### config.mk
export PLATFORM = asap7
export DESIGN_NAME = mem_req_tracker
export DESIGN_NICKNAME = d
export VERILOG_FILES = /design/src/rtl/mem_req_tracker.sv
export SDC_FILE = /design/constraint.sdc
export NUM_CORES = 1
export LEC_CHECK = 0
export BUFFER_PORTS_ARGS = -buffer_cell BUFx2_ASAP7_75t_R
export CORE_MARGIN = 1.5
export CORE_UTILIZATION = 52
export CORNER = TC
export DETAILED_ROUTE_END_ITERATION = 10
export PLACE_DENSITY = 0.82
export REMOVE_ABC_BUFFERS = 1
export SYNTH_ARGS = -nofsm -noshare
export SYNTH_HDL_FRONTEND = slang
export SYNTH_SLANG_ARGS = --single-unit
### constraint.sdc
# times in ps, capacitances in fF
create_clock -name clk_i -period 420 [get_ports clk_i]
set_clock_uncertainty 10 [all_clocks]
set_input_delay 21 -clock clk_i [delete_from_list [all_inputs] [get_ports clk_i]]
set_output_delay 21 -clock clk_i [all_outputs]
set_load 0.5 [all_outputs]
### src/rtl/mem_req_tracker.sv
// mem_req_tracker: allocates AXI IDs to block memory requests, remembers the
// requester tag and read/write kind per ID, and routes the response back to
// the requester one cycle after the adapter returns it.
//
// Handshake semantics: a request transfers on a cycle where
// in_req_valid_i & in_ready_o. mem_req_valid_o never looks at mem_ready_i,
// so the same cycle is also the mem_req_valid_o & mem_ready_i transfer
// toward the adapter. Responses have no back-pressure on either side:
// mem_rsp_valid_i is consumed the cycle it is seen, and out_rsp_valid_o is
// a single-cycle pulse that the requester must take.
module mem_req_tracker #(
  parameter int unsigned NumIds = 4,
  parameter type req_tag_t    = logic,
  parameter type req_id_t     = logic,
  parameter type block_addr_t = logic,
  parameter type block_mask_t = logic,
  parameter type block_data_t = logic
) (
  input  logic                    clk_i,
  input  logic                    rst_ni,
  output logic                    in_ready_o,
  input  logic                    in_req_valid_i,
  input  req_tag_t                in_req_tag_i,
  input  block_addr_t             in_req_addr_i,
  input  block_mask_t             in_req_we_mask_i,
  input  block_data_t             in_req_wdata_i,
  input  logic                    mem_ready_i,
  output logic                    mem_req_valid_o,
  output req_id_t                 mem_req_id_o,
  output block_addr_t             mem_req_addr_o,
  output block_mask_t             mem_req_we_mask_o,
  output block_data_t             mem_req_wdata_o,
  input  logic                    mem_rsp_valid_i,
  input  req_id_t                 mem_rsp_id_i,
  input  block_data_t             mem_rsp_data_i,
  output logic                    out_rsp_valid_o,
  output req_tag_t                out_rsp_tag_o,
  output logic                    out_rsp_write_o,
  output block_data_t             out_rsp_data_o,
  output logic [$clog2(NumIds):0] outstanding_o,
  output logic                    err_o
);

  localparam int unsigned IdW  = $clog2(NumIds);
  localparam int unsigned CntW = IdW + 1;

  // Per-ID state: busy bitmap and the {tag, is_write} table.
  logic [NumIds-1:0] busy_q, busy_d;
  req_tag_t          tag_q [NumIds];
  logic [NumIds-1:0] is_write_q;

  logic [CntW-1:0]   cnt_q, cnt_d;
  logic              err_q, err_d;

  logic              rsp_valid_q;
  req_tag_t          rsp_tag_q;
  logic              rsp_write_q;
  block_data_t       rsp_data_q;

  logic              any_free;
  logic [IdW-1:0]    alloc_idx;
  logic [IdW-1:0]    rsp_idx;
  logic              alloc_fire;
  logic              rsp_hit;
  logic              rsp_miss;

  // Lowest-index free ID; scanning downward lets the lowest one win.
  always_comb begin
    alloc_idx = '0;
    for (int i = NumIds - 1; i >= 0; i--) begin
      if (!busy_q[i]) alloc_idx = IdW'(i);
    end
  end

  assign any_free   = |(~busy_q);
  assign rsp_idx    = IdW'(mem_rsp_id_i);
  assign alloc_fire = in_req_valid_i & in_ready_o;
  assign rsp_hit    = mem_rsp_valid_i & busy_q[rsp_idx];
  assign rsp_miss   = mem_rsp_valid_i & ~busy_q[rsp_idx];

  // Request path is purely combinational; payload passes straight through.
  always_comb begin
    mem_req_valid_o   = in_req_valid_i & any_free;
    in_ready_o        = mem_ready_i & any_free;
    mem_req_id_o      = req_id_t'(alloc_idx);
    mem_req_addr_o    = in_req_addr_i;
    mem_req_we_mask_o = in_req_we_mask_i;
    mem_req_wdata_o   = in_req_wdata_i;
  end

  // Next busy map, outstanding count and sticky error. An allocation and a
  // free in the same cycle always hit different IDs, since only a free ID
  // is allocated and only a busy ID is freed.
  always_comb begin
    busy_d = busy_q;
    if (alloc_fire) busy_d[alloc_idx] = 1'b1;
    if (rsp_hit)    busy_d[rsp_idx]   = 1'b0;

    cnt_d = cnt_q;
    case ({alloc_fire, rsp_hit})
      2'b10:   cnt_d = cnt_q + CntW'(1);
      2'b01:   cnt_d = cnt_q - CntW'(1);
      default: cnt_d = cnt_q;
    endcase

    err_d = err_q | rsp_miss;
  end

  // Tracking state and the per-ID table, cleared asynchronously.
  always_ff @(posedge clk_i or negedge rst_ni) begin
    if (!rst_ni) begin
      busy_q     <= '0;
      cnt_q      <= '0;
      err_q      <= 1'b0;
      is_write_q <= '0;
      for (int i = 0; i < int'(NumIds); i++) tag_q[i] <= '0;
    end else begin
      busy_q <= busy_d;
      cnt_q  <= cnt_d;
      err_q  <= err_d;
      if (alloc_fire) begin
        tag_q[alloc_idx]      <= in_req_tag_i;
        is_write_q[alloc_idx] <= |in_req_we_mask_i;
      end
    end
  end

  // Response register: one-cycle pulse carrying the stored tag and kind;
  // write responses return zero data.
  always_ff @(posedge clk_i or negedge rst_ni) begin
    if (!rst_ni) begin
      rsp_valid_q <= 1'b0;
      rsp_tag_q   <= '0;
      rsp_write_q <= 1'b0;
      rsp_data_q  <= '0;
    end else begin
      rsp_valid_q <= rsp_hit;
      if (rsp_hit) begin
        rsp_tag_q   <= tag_q[rsp_idx];
        rsp_write_q <= is_write_q[rsp_idx];
        rsp_data_q  <= is_write_q[rsp_idx] ? '0 : mem_rsp_data_i;
      end
    end
  end

  assign out_rsp_valid_o = rsp_valid_q;
  assign out_rsp_tag_o   = rsp_tag_q;
  assign out_rsp_write_o = rsp_write_q;
  assign out_rsp_data_o  = rsp_data_q;
  assign outstanding_o   = cnt_q;
  assign err_o           = err_q;

endmodule
==> reports/qor.yml, run 1 <==
run_status: "completed"
max_clock_freq_mhz: 2980
critical-path-top-delay-family: "simple AND/OR/NAND/NOR gates"
pre_antenna_drt_iters: 2
timing.critical_path.to: "outstanding_o[2]$_DFFE_PN0P_"
grtUsagem2_pct: 8.66
critical_path_required_ps: 438
final.min_clock_period_ps: 336
first_pass_grt_wire_length_um: 347
yosysWarnings: 1
leakagePower_nw: 9.58
timing.critical_path.cells: "OR4x2 > NAND3x2 > NAND2x1 > FAx1 > AND4x2 > AO21x2 > XNOR2x1"
cts.clk_slew.worst_paths_ps: 26
r2r_cells: 7
setup-violations-final: 0
insertedDiodeCount: 0
clockPowerShare_pct: 11.9
gr-usage-all-layers_pct: 4.51
start_util_pct: 55.2
numPortBuffers: 20
critPathLaunch: "busy_q[1]$_DFF_PN0_"
placementRows: 17
max_cap_violations: 0
syn_avg_cell_area_um2: 0.147
max-clock-path-buffers: 2
netSwitchingFraction_pct: 34.3
syn-instance-count: 83
worst_min_path_class: "input pin to flip-flop"
ioPinCount: 25
via_count: 843
finalMaxSlewViolations: 0
die_width_um: 7.84
drcViolationCount: 0
critical_path.reg2reg.endpoint: "outstanding_o[2]$_DFFE_PN0P_"
drive_above_1_share_pct: 36.8
tritoncts_clock_tree: "built"
chip_height_um: 7.84
critical_path_arrival_ps: 353
setup-tns-final_ps: 0
dp_cells: 148
grt_start_max_net_pins: 17
cts_sinks: 16
first_global_vias: 833
setup_slack_of_the_worst_register_to_register_path_ps: 84
worst_pin_slew_ps: 69.4
grt_busiest_layer: "M3"
cp_num_buf_inv: 0
finish.cell_count_without_fillers: 159
p_switching_uw: 59.0
postRouteWirelength_um: 200
share_comb_of_total_power_pct: 41.8
m4_use_gr_pct: 1.86
netlist_area_before_placement_um2: 12.2
timing.critical_path.from_type: "flip-flop"
seq_power_share_pct: 46.3
initial_drt_markers: 1
grtUsagem3_pct: 9.11
finalNetCount: 139
num-fill-cells: 132
timing.slew.headroom_pct: 78.3
worstSetupEndpointType: "flip-flop"
die_area_um2: 61.4
timing.rr.start: "busy_q[1]$_DFF_PN0_"
power_density_nw_per_um2: 10900
grt_setup_unrepaired: "no"
place.detailed.hpwl_um: 159
fp.coreArea_um2: 22.1
clock_latency_ps: 43
final_hold_viol_count: 0
final_min_period_over_clock_period_pct: 79.9
mostFrequentLayoutCells: "BUFx2 (31), INVx1 (17), DFFASRHQNx1 (16), TIEHIx1 (16), AO21x1 (6)"
critical_path.slowest_cell: "DFFASRHQNx1"
tritoncts.num_buffers: 3
critical_path.max_stage_delay_ps: 89
route.detailed.wl_per_inst_um: 1.26
yosys_reg_bits: 16
place_congestion: 0.487
overflow: 0
worst_setup_path_category: "flip-flop to flip-flop"
worst-path-stages: 7
critical_path_fanouts_max: 8
internal-power_uw: 113
route.antenna.remaining_nets: 0
layout_commonest_cell: "BUFx2"
syn2layout_area_growth_pct: 29.1
cts-root-buf: "BUFx2"
worst_ir_drop_vdd_uv: 4380
synth_cell_types: 24
placement.cell_area_um2: 14.9
detail_route.vias_per_cell: 5.30
seq_total_area_yosys_pct: 49.8
postLayoutCellArea_um2: 15.7
htree_num_levels: 1
repair_timing:
item | in CTS | in global routing
resized for setup | 0 | 0
endpoints found under the setup margin | 0 | 0
hold buffers | 7 | 1
endpoints found under the hold margin | 22 | 7
setup buffers | 0 | 0
registers in the layout (all words and copies together) (netlist names):
| signal | cells |
|---|---|
| busy_q | 4 |
| outstanding_o | 3 |
| is_write_q | 2 |
| tag_q | 2 |
| err_o | 1 |
| out_rsp_data_o | 1 |
| out_rsp_tag_o | 1 |
| out_rsp_valid_o | 1 |
| out_rsp_write_o | 1 |
stage by stage:
step	worst slack, ps	hold slack, ps	power [mW]	utilization (%)
after global placement	85.5	21.1	0.151	67.6
after floorplan	91.3	-10.2	0.131	-
after detailed placement	81.4	21.8	0.152	67.6
final	84.3	1.56	0.172	71.2
after CTS	84.8	0.274	0.174	70.9
after global routing	73.5	0.457	0.179	71.2
cell usage after synthesis:
cell type,instances,share of area [%]
BUFx2,3,1.8
TIEHIx1,1,0.36
INVx3,1,0.60
INVx1,17,6.1
NAND2x1,5,3.6
AND4x2,2,1.9
AO21x2,2,1.7
NAND2x2,1,1.2
DFFASRHQNx1,16,50
AO22x1,3,3.2
OR3x1,1,0.72
AOI21x1,3,2.9
NAND3x2,1,2.4
XNOR2x2,1,1.3
BUFx6f,1,1.2
AO21x1,6,4.3
XNOR2x1,2,2.9
FAx1,1,1.7
OA21x2,1,0.84
AND2x2,4,2.9
AND3x1,4,2.9
NOR2x1,4,2.9
OR4x2,2,1.9
OAI21x1,1,0.96
worst min-delay path by stage:
stage | from | end | slack (ps) | cells past startpoint
CTS | rst_ni | err_o$_DFF_PN0_ | 0.3 | 3
detailed placement | rst_ni | outstanding_o[1]$_DFFE_PN0P_ | 22 | 1
global placement | rst_ni | outstanding_o[1]$_DFFE_PN0P_ | 21 | 1
floorplan | rst_ni | busy_q[0]$_DFF_PN0_ | -10 | 0
global route | in_req_tag_i | tag_q[3]$_DFFE_PN0P_ | 0.5 | 3
finish | mem_ready_i | busy_q[0]$_DFF_PN0_ | 2 | 3
layer usage:
metal | up-vias | part of all wire [%] | routed length, um
M7 | - | 0 | 0
M6 | 0 | 0 | 0
M5 | 0 | 6.0 | 12
M4 | 18 | 11 | 21
M3 | 60 | 49 | 97
M2 | 444 | 35 | 69
M1 | 321 | - | -
kinds of logic after synthesis:
group	Yosys count	synth area share, %
AO/OA/AOI/OAI	16	13.9
XOR/XNOR	3	4.19
adder cells (fa/ha/maj)	1	1.68
buffers and inverters	22	9.70
flip-flops	16	49.8
other	1	0.359
AND/OR/NAND/NOR	24	20.4
power groups by stage:
stage | clock network, mW | logic, mW | registers (mW)
after detailed placement | 0 | 0.0715 | 0.0810
after global placement | 0 | 0.0706 | 0.0806
after global routing | 0.0224 | 0.0762 | 0.0806
final | 0.0205 | 0.0719 | 0.0796
after floorplan | 0 | 0.0519 | 0.0794
after CTS | 0.0211 | 0.0729 | 0.0796
worst min-delay path: cells and delay by family:
| kind | cells | cell delay, ps |
|---|---|---|
| compound gates | 1 | 10 |
| simple gates | 1 | 18 |
| buf+inv | 1 | 22 |
layout make-up:
class	count	area (um2)	area share (%)
flip-flops and latches	16	6.07	38.6
multi-input cells	44	4.88	31.1
repair buffers	28	2.04	13.0
well taps	34	0.991	6.31
inverters	18	0.816	5.19
tie cells	16	0.700	4.45
clock buffers	3	0.219	1.39
(Power assumes the default switching activity.)
==> run 2: changes to the inputs <==
Settings changed: CORE_UTILIZATION 52 to 47, PLACE_DENSITY 0.82 to 0.79.
Clock period 420 ps to 290 ps, I/O delays scaled along.
==> reports/qor.yml, run 2 (synthesis gave the netlist of run 1 again) <==
max_cap_violations: 0  # unchanged
die_area_um2: 65.4  # +6.5%
detail_route.vias_per_cell: 5.11  # -3.6%
cts.clk_slew.worst_paths_ps: 28  # +2 ps
critical_path.reg2reg.endpoint: "outstanding_o[2]$_DFFE_PN0P_"
max_clock_freq_mhz: 3330  # +12%
critical_path_required_ps: 305  # -133 ps
setup-violations-final: 1  # +1
pre_antenna_drt_iters: 2  # unchanged
initial_drt_markers: 31  # +30
placementRows: 18  # +1
fp.coreArea_um2: 24.7  # +12%
critical_path_fanouts_max: 2  # -6
overflow: 0  # unchanged
timing.critical_path.from_type: "flip-flop"
worst-path-stages: 10  # +3
finalHoldWorstSlack_ps: -0.753  # -2.31 ps
timing.critical_path.cells: "BUFx3 > NAND2x1 > OA21x2 > NAND2x2 > INVx3 > NAND2x2 > FAx1 > AND4x2 > AO21x2 > XNOR2x1"
worstSetupEndpointType: "flip-flop"
clockPowerShare_pct: 10.9  # -1.0 points
drive_above_1_share_pct: 45.5  # +8.7 points
violated_checks: "hold timing, setup timing"
power_density_nw_per_um2: 15900  # +45%
share_comb_of_total_power_pct: 49.2  # +7.4 points
biggest_register: "busy_q"
worst_setup_path_category: "flip-flop to flip-flop"
finalMaxSlewViolations: 0  # unchanged
critical_path_arrival_ps: 315  # -38 ps
tritoncts_clock_tree: "built"
seq_power_share_pct: 39.9  # -6.4 points
htree_num_levels: 1  # unchanged
insertedDiodeCount: 0  # unchanged
grt_setup_unrepaired: "yes"
die_width_um: 8.09  # +3.2%
worst_ir_drop_vdd_uv: 6700  # +53%
chip_height_um: 8.09  # +3.2%
cpMostUsedCell: "NAND2x2"
grt_start_max_net_pins: 17  # unchanged
layout_setup_ws_ps: -10.1  # -94.4 ps
critical_path.slowest_cell: "DFFASRHQNx1"
run_status: "finished, violations left"
final_min_period_over_clock_period_pct: 103  # +24 points
postRouteWirelength_um: 238  # +19%
fin_total_pwr_uw: 276  # +60%
internal-power_uw: 183  # +62%
cts-root-buf: "BUFx2"
place_congestion: 0.485  # -0.43%
final_hold_viol_count: 1  # +1
clock_latency_ps: 43  # about the same
critical_path.max_stage_delay_ps: 65  # -24 ps
place.detailed.hpwl_um: 180  # +13%
route.antenna.remaining_nets: 0  # unchanged
r2r_cells: 10  # +3
timing.rr.start: "busy_q[1]$_DFF_PN0_"
worst_pin_slew_ps: 66.2  # -3.23 ps
mostFrequentLayoutCells: "BUFx2 (35), INVx1 (17), DFFASRHQNx1 (16), TIEHIx1 (16), BUFx3 (14)"
via_count: 915  # +8.5%
num-fill-cells: 131  # -0.76%
setup_slack_of_the_worst_register_to_register_path_ps: -10  # -94 ps
tritoncts.num_buffers: 3  # unchanged
largest_register_ff_count: 4  # unchanged
p_switching_uw: 92.7  # +57%
timing.critical_path.to: "outstanding_o[2]$_DFFE_PN0P_"
cp_num_buf_inv: 2  # +2
numPortBuffers: 20  # unchanged
finalNetCount: 157  # +13%
max-clock-path-buffers: 2  # unchanged
gr-usage-all-layers_pct: 4.76  # +0.25 points
syn2layout_area_growth_pct: 42.5
timing.slew.headroom_pct: 79.3  # +1.0 points
worst_min_path_class: "input pin to flip-flop"
cts_sinks: 16  # unchanged
drcViolationCount: 0  # unchanged
critical-path-top-delay-family: "simple AND/OR/NAND/NOR gates"
layout_commonest_cell: "BUFx2"
first_global_vias: 903  # +8.4%
final.min_clock_period_ps: 300  # -35.6 ps
leakagePower_nw: 11.7  # +22%
start_util_pct: 49.3  # -5.8 points
netSwitchingFraction_pct: 33.6  # -0.71 points
ioPinCount: 25  # unchanged
route.detailed.wl_per_inst_um: 1.33  # +5.7%
first_pass_grt_wire_length_um: 407  # +17%
critPathLaunch: "busy_q[1]$_DFF_PN0_"
-- run 2: changes by cell type in the layout (fill, tap and decap cells not counted), sizes merged --
| cell | before | now |
|---|---|---|
| BUF | 31 | 49 |
-- run 2: power by group through the flow --
stage	clock network (mW)	logic, mW	registers (mW)
after floorplan	0	0.0751	0.115
after global placement	0	0.121	0.114
after detailed placement	0	0.122	0.114
after CTS	0.0304	0.135	0.110
after global routing	0.0321	0.143	0.111
final	0.0300	0.136	0.110
-- run 2: worst min-delay path by stage --
stage,slack (ps),endpoint,cells after the start,from
2_1_floorplan,-17,busy_q[0]$_DFF_PN0_,0,rst_ni
3_3_place_gp,15,is_write_q[1]$_DFFE_PN0P_,1,rst_ni
3_5_place_dp,15,is_write_q[1]$_DFFE_PN0P_,1,rst_ni
4_1_cts,0.6,err_o$_DFF_PN0_,4,mem_rsp_valid_i
5_1_grt,0.07,busy_q[1]$_DFF_PN0_,3,mem_rsp_id_i
6_report,-0.8,err_o$_DFF_PN0_,4,mem_rsp_valid_i
-- run 2: per-stage QoR --
stage | setup slack, ps | area [um2] | util [%] | std cells | setup TNS [ps]
final | -10.1 | 17.4 | 70.3 | 179 | -10.1
after global routing | -17.7 | 17.4 | 70.3 | 179 | -17.7
after CTS | -10.2 | 17.3 | 70.1 | 179 | -10.2
after detailed placement | -25.1 | 15.8 | 64.2 | 160 | -25.1
after global placement | -20.5 | 15.8 | 64.2 | 160 | -20.5
after floorplan | -38.7 | 12.5 | - | 94 | -38.7
-- run 2: worst min-delay path, stage by stage --
cell and delay (ps):
BUFx2 15, BUFx2 22, INVx1 11, OAI21x1 9
-- run 2: cell type report --
cell class / instances / area, um2 / area share [%]
repair buffers: 46 / 3.56 / 20.5
tie cells: 16 / 0.700 / 4.03
inverters: 18 / 0.816 / 4.71
multi-input cells: 44 / 4.94 / 28.5
flip-flops and latches: 16 / 6.07 / 35.0
well taps: 36 / 1.05 / 6.05
clock buffers: 3 / 0.219 / 1.26
-- run 2: per-layer routing --
metal  vias to the layer above  global-route usage [%]  wire, um
M1                         358                       -         -
M6                           0                       0         0
M7                           -                       0         0
M5                           0                    2.31        14
M2                         488                    9.65        83
M3                          50                    9.55       117
M4                          19                    1.72        24
-- run 2: repair_timing --
item | in CTS | in global routing
setup endpoints to repair | 1 | 1
setup buffers | 4 | 0
hold buffers | 12 | 0
gates resized for setup | 0 | 1
pin swaps | 6 | 2
endpoints found under the hold margin | 23 | 0
==> run 3: changes to the inputs <==
Settings changed: CELL_PAD_IN_SITES_DETAIL_PLACEMENT set to 0, CELL_PAD_IN_SITES_GLOBAL_PLACEMENT set to 2, CORE_UTILIZATION 47 to 36, PLACE_DENSITY 0.79 to 0.86.
Clock period 290 ps to 360 ps, I/O delays scaled along.
==> reports/qor.yml, run 3 (synthesis gave the netlist of run 1 again) <==
place.detailed.hpwl_um: 172  # -4.4%
critical_path_required_ps: 375  # +70 ps
die_area_um2: 77.7  # +19%
max_cap_violations: 0  # unchanged
hold_depth: 3  # -1
setup-tns-final_ps: 0  # +10.1 ps
initial_drt_markers: 17  # -45%
start_util_pct: 37.2  # -12 points
numPortBuffers: 20  # unchanged
layout_commonest_cell: "BUFx2"
first_global_vias: 816  # -9.6%
first_pass_grt_wire_length_um: 349  # -14%
fin_total_pwr_uw: 205  # -26%
setup-violations-final: 0  # -1
max_clock_freq_mhz: 3050  # -8.5%
clockPowerShare_pct: 11.7  # +0.8 points
postRouteWirelength_um: 209  # -12%
largest_register_ff_count: 4  # unchanged
die_width_um: 8.82  # +9.0%
grt_start_max_net_pins: 17  # unchanged
worst_setup_path_category: "flip-flop to flip-flop"
fp.coreArea_um2: 32.8  # +33%
timing.slew.headroom_pct: 79.1  # -0.27 points
clock_latency_ps: 43  # about the same
cts.clk_slew.worst_paths_ps: 27  # about the same
mostFrequentLayoutCells: "BUFx2 (36), INVx1 (17), DFFASRHQNx1 (16), TIEHIx1 (16), AO21x1 (6)"
internal-power_uw: 135  # -26%
syn2layout_area_growth_pct: 35.5
netSwitchingFraction_pct: 34.0  # +0.42 points
critical_path_arrival_ps: 342  # +28 ps
cts-root-buf: "BUFx2"
seq_power_share_pct: 44.4  # +4.5 points
via_count: 833  # -9.0%
overflow: 0  # unchanged
biggest_register: "busy_q"
detail_route.vias_per_cell: 4.79  # -6.3%
grt_setup_unrepaired: "no"
final_min_period_over_clock_period_pct: 91.1  # -12 points
htree_num_levels: 1  # unchanged
worst_min_path_class: "input pin to flip-flop"
finalNetCount: 146  # -7.0%
final_util_pct: 50.3  # -20 points
r2r_cells: 7  # -3
worst_ir_drop_vdd_uv: 5570  # -17%
leakagePower_nw: 10.2  # -13%
place_congestion: 0.460  # -5.0%
drive_above_1_share_pct: 40.2  # -5.3 points
gr-usage-all-layers_pct: 3.58  # -1.2 points
cts_sinks: 16  # unchanged
route.detailed.wl_per_inst_um: 1.20  # -9.7%
max-clock-path-buffers: 2  # unchanged
share_comb_of_total_power_pct: 43.9  # -5.3 points
finalMaxSlewViolations: 0  # unchanged
cts_setup_buffers: 0  # -4
final.min_clock_period_ps: 328  # +27.9 ps
chip_height_um: 8.82  # +9.0%
drcViolationCount: 0  # unchanged
placementRows: 21  # +3
run_status: "completed"
worst_pin_slew_ps: 67.0  # +0.867 ps
worstSetupEndpointType: "flip-flop"
ioPinCount: 25  # unchanged
insertedDiodeCount: 0  # unchanged
tritoncts.num_buffers: 3  # unchanged
timing.critical_path.from_type: "flip-flop"
critical_path_fanouts_max: 5  # +3
p_switching_uw: 69.7  # -25%
pre_antenna_drt_iters: 3  # +1
power_density_nw_per_um2: 12400  # -22%
route.antenna.remaining_nets: 0  # unchanged
tritoncts_clock_tree: "built"
final_hold_viol_count: 0  # -1
run 3: through the flow:
stage	std cells	worst slack (ps)	hold slack (ps)	area, um2
detailed placement	158	30.8	18.8	15.3
finish	174	32.0	5.62	16.5
CTS	174	31.9	4.50	16.5
floorplan	94	31.3	-13.2	12.5
global route	174	21.7	3.88	16.5
global placement	158	36.4	18.5	15.3
run 3: per-layer routing:
metal	up-vias	wire length, um	global-route usage (%)
M3	34	106	7.40
M4	19	15	1.06
M5	0	16	2.66
M2	446	72	6.46
M7	-	0	0
M6	0	0	0
M1	334	-	-
run 3: worst paths after layout:
check / startpoint / to / slack [ps]
max in group asynchronous: rst_ni / outstanding_o[0]$_DFFE_PN0P_ / 306
worst min register to register: out_rsp_write_o$_DFFE_PN0P_ / out_rsp_write_o$_DFFE_PN0P_ / 48
worst max register to register: busy_q[1]$_DFF_PN0_ / outstanding_o[2]$_DFFE_PN0P_ / 32
worst min-delay path: mem_rsp_id_i / busy_q[1]$_DFF_PN0_ / 6
worst max-delay path: busy_q[1]$_DFF_PN0_ / outstanding_o[2]$_DFFE_PN0P_ / 32
min in group asynchronous: rst_ni / out_rsp_tag_o$_DFFE_PN0P_ / 13
run 3: final cells by class:
class,instances,area (um2)
Timing Repair Buffer,35,2.58
Tie cell,16,0.700
Inverter,18,0.816
Multi-Input combinational cell,44,4.88
Clock buffer,3,0.219
Fill cell,210,16.3
Sequential cell,16,6.07
Tap cell,42,1.22
run 3: critical path, cell delays in order (launching register included):
cell	delay (ps)
DFFASRHQNx1	81
OR4x2	60
NAND3x2	29
NAND2x1	16
FAx1	27
AND4x2	40
AO21x2	23
XNOR2x1	21
run 3: power groups by stage:
| stage | Clock [mW] | Sequential, mW | Combinational (mW) |
|---|---|---|---|
| global placement | 0 | 0.0925 | 0.0882 |
| detailed placement | 0 | 0.0930 | 0.0889 |
| finish | 0.0240 | 0.0909 | 0.0898 |
| floorplan | 0 | 0.0927 | 0.0605 |
| global route | 0.0261 | 0.0925 | 0.0953 |
| CTS | 0.0249 | 0.0913 | 0.0912 |
run 3: what timing repair did:
item,CTS,global route
gates resized for setup,0,0
hold buffers,13,0
endpoints found under the hold margin,25,0
